==> src/rtl/cpu_pkg.sv <==
// Shared definitions for the single-cycle RISC-V core: instruction constants,
// fetch fault codes and fetch FSM states.
package cpu_pkg;

  localparam logic [31:0] NOP_INSTR = 32'h0000_0013;  // addi x0, x0, 0

  localparam logic [6:0] OP_LW  = 7'b000_0011;
  localparam logic [6:0] OP_SW  = 7'b010_0011;
  localparam logic [6:0] OP_R   = 7'b011_0011;
  localparam logic [6:0] OP_BEQ = 7'b110_0011;
  localparam logic [6:0] OP_JAL = 7'b110_1111;

  typedef enum logic [1:0] {
    FAULT_NONE     = 2'b00,
    FAULT_MISALIGN = 2'b01,
    FAULT_RANGE    = 2'b10
  } fault_e;

  typedef enum logic {
    RUN  = 1'b0,
    HALT = 1'b1
  } fetch_state_e;

  function automatic logic is_misaligned(input logic [31:0] addr);
    return addr[1:0] != 2'b00;
  endfunction

endpackage

==> src/rtl/instr_mem.sv <==
// Word-addressed instruction memory: one synchronous write port for program
// load and one asynchronous read port for fetch. Contents survive reset.
module instr_mem #(
  parameter int IMEM_WORDS = 64
) (
  input  logic                          clk,
  input  logic                          we,
  input  logic [$clog2(IMEM_WORDS)-1:0] waddr,
  input  logic [31:0]                   wdata,
  input  logic [$clog2(IMEM_WORDS)-1:0] raddr,
  output logic [31:0]                   rdata
);

  logic [31:0] mem_q [IMEM_WORDS];

  always_ff @(posedge clk) begin
    if (we) begin
      mem_q[waddr] <= wdata;
    end
  end

  // A write to the word being read shows up only after the edge.
  assign rdata = mem_q[raddr];

endmodule

==> src/rtl/fetch_unit.sv <==
// Instruction-fetch stage: PC register, next-PC selection, fetch fault
// detection and the RUN/HALT state machine around the instruction memory.
//
//   state | meaning
//   ------+--------------------------------------------------------------
//   RUN   | fetching; PC advances by 4 or to the branch/jump target
//   HALT  | fault seen; PC frozen, NOP presented, left only by reset
module fetch_unit
  import cpu_pkg::*;
#(
  parameter logic [31:0] RESET_PC   = 32'h0000_0000,
  parameter int          IMEM_WORDS = 64
) (
  input  logic                          clk,
  input  logic                          reset,
  input  logic                          stall,
  input  logic                          branch,
  input  logic                          zero,
  input  logic                          jump,
  input  logic [31:0]                   immExt,
  input  logic                          imemWe,
  input  logic [$clog2(IMEM_WORDS)-1:0] imemWaddr,
  input  logic [31:0]                   imemWdata,
  output logic [31:0]                   pc,
  output logic [31:0]                   pcPlus4,
  output logic [31:0]                   instr,
  output logic [6:0]                    opcode,
  output logic                          instrValid,
  output logic                          halted,
  output logic [1:0]                    faultCode
);

  localparam int          AW    = $clog2(IMEM_WORDS);
  localparam logic [29:0] DEPTH = 30'(IMEM_WORDS);

  fetch_state_e state_q, state_d;
  fault_e       fault_q, fault_d;
  logic [31:0]  pc_q, pc_d;

  logic [31:0] pc_plus4;
  logic [31:0] pc_target;
  logic        pc_src;
  logic        in_range;
  logic [31:0] mem_rdata;

  instr_mem #(
    .IMEM_WORDS(IMEM_WORDS)
  ) u_instr_mem (
    .clk  (clk),
    .we   (imemWe),
    .waddr(imemWaddr),
    .wdata(imemWdata),
    .raddr(pc_q[2 +: AW]),
    .rdata(mem_rdata)
  );

  assign pc_plus4  = pc_q + 32'd4;
  assign pc_target = pc_q + immExt;
  assign pc_src    = (branch & zero) | jump;
  assign in_range  = pc_q[31:2] < DEPTH;

  always_comb begin
    pc_d    = pc_q;
    state_d = state_q;
    fault_d = fault_q;
    case (state_q)
      RUN: begin
        if (!stall) begin
          // Range fault outranks a misaligned target in the same cycle.
          if (!in_range) begin
            fault_d = FAULT_RANGE;
            state_d = HALT;
          end else if (pc_src && is_misaligned(pc_target)) begin
            fault_d = FAULT_MISALIGN;
            state_d = HALT;
          end else begin
            pc_d = pc_src ? pc_target : pc_plus4;
          end
        end
      end
      HALT: begin
        state_d = HALT;
      end
      default: begin
        state_d = HALT;
      end
    endcase
  end

  always_ff @(posedge clk) begin
    if (reset) begin
      pc_q    <= RESET_PC;
      state_q <= RUN;
      fault_q <= FAULT_NONE;
    end else begin
      pc_q    <= pc_d;
      state_q <= state_d;
      fault_q <= fault_d;
    end
  end

  assign pc         = pc_q;
  assign pcPlus4    = pc_plus4;
  assign instr      = (state_q == RUN && in_range) ? mem_rdata : NOP_INSTR;
  assign opcode     = instr[6:0];
  assign instrValid = !reset && state_q == RUN && in_range;
  assign halted     = state_q == HALT;
  assign faultCode  = fault_q;

endmodule
==> config.mk <==
export PLATFORM = asap7
export DESIGN_NAME = fetch_unit
export DESIGN_NICKNAME = d
export VERILOG_FILES = /design/src/rtl/cpu_pkg.sv /design/src/rtl/instr_mem.sv /design/src/rtl/fetch_unit.sv
export SDC_FILE = /design/constraint.sdc
export NUM_CORES = 2
export LEC_CHECK = 0
export BUFFER_PORTS_ARGS = -buffer_cell BUFx2_ASAP7_75t_R
export CAP_MARGIN = 40
export CORE_ASPECT_RATIO = 0.8
export CORE_MARGIN = 1
export CORE_UTILIZATION = 29
export CORNER = BC
export CTS_BUF_LIST = BUFx2_ASAP7_75t_R
export DETAILED_ROUTE_END_ITERATION = 8
export PLACE_DENSITY = 0.48
export SKIP_CTS_REPAIR_TIMING = 1
export SLEW_MARGIN = 20
export SYNTH_ARGS = -nofsm -noshare
export SYNTH_HDL_FRONTEND = slang
export SYNTH_HIERARCHICAL = 1
export SYNTH_MINIMUM_KEEP_SIZE = 0
export SYNTH_SLANG_ARGS = --single-unit
==> constraint.sdc <==
# times in ps, capacitances in fF
create_clock -name clk -period 555 [get_ports clk]
set_clock_uncertainty 20 [all_clocks]
set_input_delay 55.5 -clock clk [delete_from_list [all_inputs] [get_ports clk]]
set_output_delay 55.5 -clock clk [all_outputs]
set_load 0.5 [all_outputs]
==> insert_results.sql <==
INSERT INTO impl_metrics (metric_group, metric, value, unit) VALUES
('setup_path', 'slowest_stage_cell_crit_path', 'OA211x2_ASAP7_75t_R', ''),
('floorplanning', 'floorplan.die_area', '5180', 'µm²'),
('setup_path', 'crit_path_frequent_cell', 'OA211x2_ASAP7_75t_R', ''),
('routing', 'detailroute.wirelength.m3', '22300', 'µm'),
('cells_and_area', 'insertedDiodeCount', '0', ''),
('sta', 'finalMaxSlewViolations', '0', ''),
('routing', 'vias_per_cell', '8.42', ''),
('sta', 'final-setup-viol-count', '35', ''),
('outcome', 'status', 'finished with violations', ''),
('setup_path', 'critical_path_buf_inv_count', '6', ''),
('power', 'leakage_power_of_the_design', '994', 'nW'),
('synthesis', 'syn-cell-area', '1420', 'µm²'),
('setup_path', 'worst-path-stages', '12', ''),
('synthesis', 'postSynth.asyncResetShare', '0', '%'),
('cts', 'cts_bufs_inserted', '378', ''),
('cells_and_area', 'flow.area_growth_from_synthesis', '8.35', '%'),
('sta', 'max_freq', '1690', 'MHz'),
('cts', 'clock_latency', '133', 'ps'),
('routing', 'detailedRoute.firstIterationViolations', '2325', ''),
('synthesis', 'largest_family_of_logic_cells_by_synthesized_area', 'compound AO/OA/AOI/OAI gates', ''),
('setup_path', 'crit_path_end', 'instr[22]', ''),
('synthesis', 'post_synth.cell_area_avg', '0.126', 'µm²'),
('power', 'total_power', '18.9', 'mW'),
('floorplanning', 'io_pins', '184', ''),
('sta', 'setup_slack', '-38.1', 'ps'),
('routing', 'highest-signal-layer', 'M6', ''),
('synthesis', 'proportion_of_netlist_area_held_by_the_largest_area_contributor', '42.8', '%'),
('sta', 'setup_tns', '-529', 'ps'),
('setup_path', 'timing.rr.end', 'pc[31]', ''),
('global_routing', 'grt_start_max_net_pins', '83', ''),
('cells_and_area', 'finalNetCount', '11926', ''),
('sta', 'slew-limit-headroom', '24.8', '%'),
('setup_path', 'critical_path.max_stage_delay', '69', 'ps'),
('setup_path', 'critical_path_class', 'reg -> out', ''),
('routing', 'vias', '108858', ''),
('routing', 'route.m4.wl', '4830', 'µm'),
('sta', 'timing.final.hold_violations', '0', ''),
('setup_path', 'cp_data_required_time', '480', 'ps'),
('setup_path', 'crit_chain', 'BUFx6f > INVx11 > INVx8 > BUFx12f > BUFx10 > OA211x2 > AOI211x1 > OR4x1 > OA211x2 > OA211x2 > AND3x1 > BUFx2', ''),
('cts', 'clock_path_buffers', '4', ''),
('synthesis', 'netlist_top_cells_area', 'DFFHQNx1_ASAP7_75t_R, AO21x1_ASAP7_75t_R, NOR2x1_ASAP7_75t_R', ''),
('setup_path', 'critPathMaxFanout', '47', ''),
('setup_path', 'crit_path_start_kind', 'register', ''),
('synthesis', 'post_synthesis_share_of_cell_area_spent_on_xor_and_xnor_gates', '0.702', '%'),
('synthesis', 'share_of_synthesized_area_occupied_by_flip_flops_and_latches', '42.8', '%'),
('routing', 'route.antenna.remaining_nets', '0', ''),
('cells_and_area', 'post_route_cells_drive_above_1_share', '29.1', '%'),
('synthesis', 'postSynthCellCount', '11257', ''),
('synthesis', 'synth_ff_type', 'DFFHQNx1_ASAP7_75t_R', ''),
('cts', 'htreeDepth', '5', ''),
('synthesis', 'syn_nets', '11335', ''),
('global_routing', 'first_pass_grt_wire_length', '61400', 'µm'),
('global_routing', 'grt_pass1_vias', '86801', ''),
('outcome', 'violations_in_the_final_reports', 'negative setup slack', ''),
('sta', 'rsz0062_at_grt', 'yes', ''),
('synthesis', 'synth_simple_gate_area_share', '23.3', '%'),
('cts', 'clock_root_buffer_master', 'BUFx2_ASAP7_75t_R', ''),
('floorplanning', 'placementRows', '231', ''),
('global_routing', 'globalRouteOverflowTotal', '0', ''),
('cts', 'worst_setup_hold_path_clk_slew', '19', 'ps'),
('sta', 'worst-slew-pin-transition', '241', 'ps'),
('job', 'maxCapViolCount', '0', ''),
('routing', 'drt-m2-wl', '19700', 'µm'),
('placed_design', 'gp_routability_congestion', '0.573', ''),
('synthesis', 'yosysUniqueCellTypes', '45', ''),
('synthesis', 'number_of_synthesis_warnings', '33', ''),
('setup_path', 'cp_data_arrival_time', '518', 'ps'),
('cts', 'clock_tree_from_tritoncts', 'built', ''),
('synthesis', 'complex_gate_fraction_of_the_synthesized_area', '24.9', '%'),
('setup_path', 'setup.worst_path.end_class', 'primary output', ''),
('setup_path', 'timing.critical_path.from', 'pc[3]', '');
==> placed cells by master (no fill, tap or decap), drive strengths merged, types with 51 or more instances in the layout <==
cell type	synthesis	routed
AO21	2250	2250
DFFHQN	2083	2083
NOR2	2077	2077
BUF	1100	1860
NAND2	868	868
OA211	841	841
INV	742	828
AND2	245	251
OR4	179	179
OR2	173	173
AOI211	112	112
OA21	97	97
AND3	88	88
XNOR2	56	56
OR3	51	51
==> worst register-to-register path, stage delays in order (launching register included) <==
cell	delay, ps
DFFHQNx1_ASAP7_75t_R	64
AND4x1_ASAP7_75t_R	30
AND5x1_ASAP7_75t_R	34
AND3x1_ASAP7_75t_R	53
AND3x1_ASAP7_75t_R	63
NAND2x1_ASAP7_75t_R	41
OR3x1_ASAP7_75t_R	27
BUFx2_ASAP7_75t_R	15
OAI22x1_ASAP7_75t_R	10
BUFx2_ASAP7_75t_R	17
AO21x1_ASAP7_75t_R	11
BUFx2_ASAP7_75t_R	13
BUFx2_ASAP7_75t_R	12
==> per-layer routing <==
metal,up-vias,track usage [%]
M1,38836,-
M4,964,2.46
M5,19,2.02
M3,7136,19.6
M7,-,0
M6,0,0.0864
M2,61903,24.7
==> cell usage after synthesis (3+ instances only) <==
cell,instances
OAI22x1_ASAP7_75t_R,8
NAND2x1_ASAP7_75t_R,868
OR2x2_ASAP7_75t_R,173
AOI211x1_ASAP7_75t_R,112
BUFx2_ASAP7_75t_R,1010
AO221x1_ASAP7_75t_R,31
BUFx6f_ASAP7_75t_R,8
OA22x2_ASAP7_75t_R,4
AND4x1_ASAP7_75t_R,29
OA21x2_ASAP7_75t_R,97
INVx1_ASAP7_75t_R,740
AND2x2_ASAP7_75t_R,245
AO21x1_ASAP7_75t_R,2250
OR3x1_ASAP7_75t_R,51
AND5x1_ASAP7_75t_R,7
DFFHQNx1_ASAP7_75t_R,2083
AO33x2_ASAP7_75t_R,47
AO31x2_ASAP7_75t_R,3
AO211x2_ASAP7_75t_R,5
OA211x2_ASAP7_75t_R,841
XNOR2x2_ASAP7_75t_R,54
OA222x2_ASAP7_75t_R,5
OR5x1_ASAP7_75t_R,24
NOR2x1_ASAP7_75t_R,2076
BUFx3_ASAP7_75t_R,69
AO32x1_ASAP7_75t_R,7
OR4x1_ASAP7_75t_R,179
MAJx2_ASAP7_75t_R,13
XOR2x2_ASAP7_75t_R,6
OA33x2_ASAP7_75t_R,21
AOI21x1_ASAP7_75t_R,20
BUFx4f_ASAP7_75t_R,11
AO22x1_ASAP7_75t_R,6
AND3x1_ASAP7_75t_R,88
OAI21x1_ASAP7_75t_R,50
==> registers in the layout (all words and copies together), names as in the netlist <==
register           count
pc                    32
faultCode              2
u_instr_mem/mem_q   2048
halted                 1
==> power by group <==
part	switching (mW)	internal, mW	leakage (nW)	total [mW]
Clock	2.24	1.36	27.4	3.60
Combinational	3.23	3.66	671	6.90
Sequential	0.922	7.52	295	8.44
==> logic make-up (layout without fill, tap and decap cells) <==
family	Yosys count	in the layout
DFF	2083	2083
adders and majority gates	14	14
buffers and inverters	1842	2690
AOI/OAI and AO/OA	3513	3513
xor gates and xnor gates	62	62
and+or+nand+nor	3743	3749
==> metrics by stage <==
step | instance area (µm²) | cells | utilization, % | hold WS (ps)
finish | 1540 | 12922 | 31.6 | 14.9
global route | 1540 | 12922 | 31.6 | 0.0235
CTS | 1470 | 12162 | 30.1 | -106
detailed placement | 1420 | 11519 | 29.1 | 25.0
global placement | 1410 | 11495 | 29.0 | 25.6
floorplan | 1420 | 11257 | - | 22.2
==> layout make-up <==
type	count	area, µm²	area share, %
clock buffers	562	41.0	2.66
flip-flops and latches	2083	607	39.5
well taps	811	23.6	1.54
multi-input cells	7338	701	45.5
repair buffers	1298	127	8.22
clock inverters	81	5.03	0.327
repair inverters	7	1.21	0.0786
inverters	742	33.5	2.18
==> worst min-delay path by stage <==
stage,start,to,slack [ps],cells past startpoint
2_1_floorplan,pc[22],pc[22],22,1
3_3_place_gp,pc[26],pc[26],26,1
3_5_place_dp,pc[26],pc[26],25,1
4_1_cts,stall,halted,-106,3
5_1_grt,imemWdata[11],u_instr_mem/mem_q[11][11],0.02,8
6_report,imemWdata[12],u_instr_mem/mem_q[15][12],15,7
(Power assumes the default switching activity.)
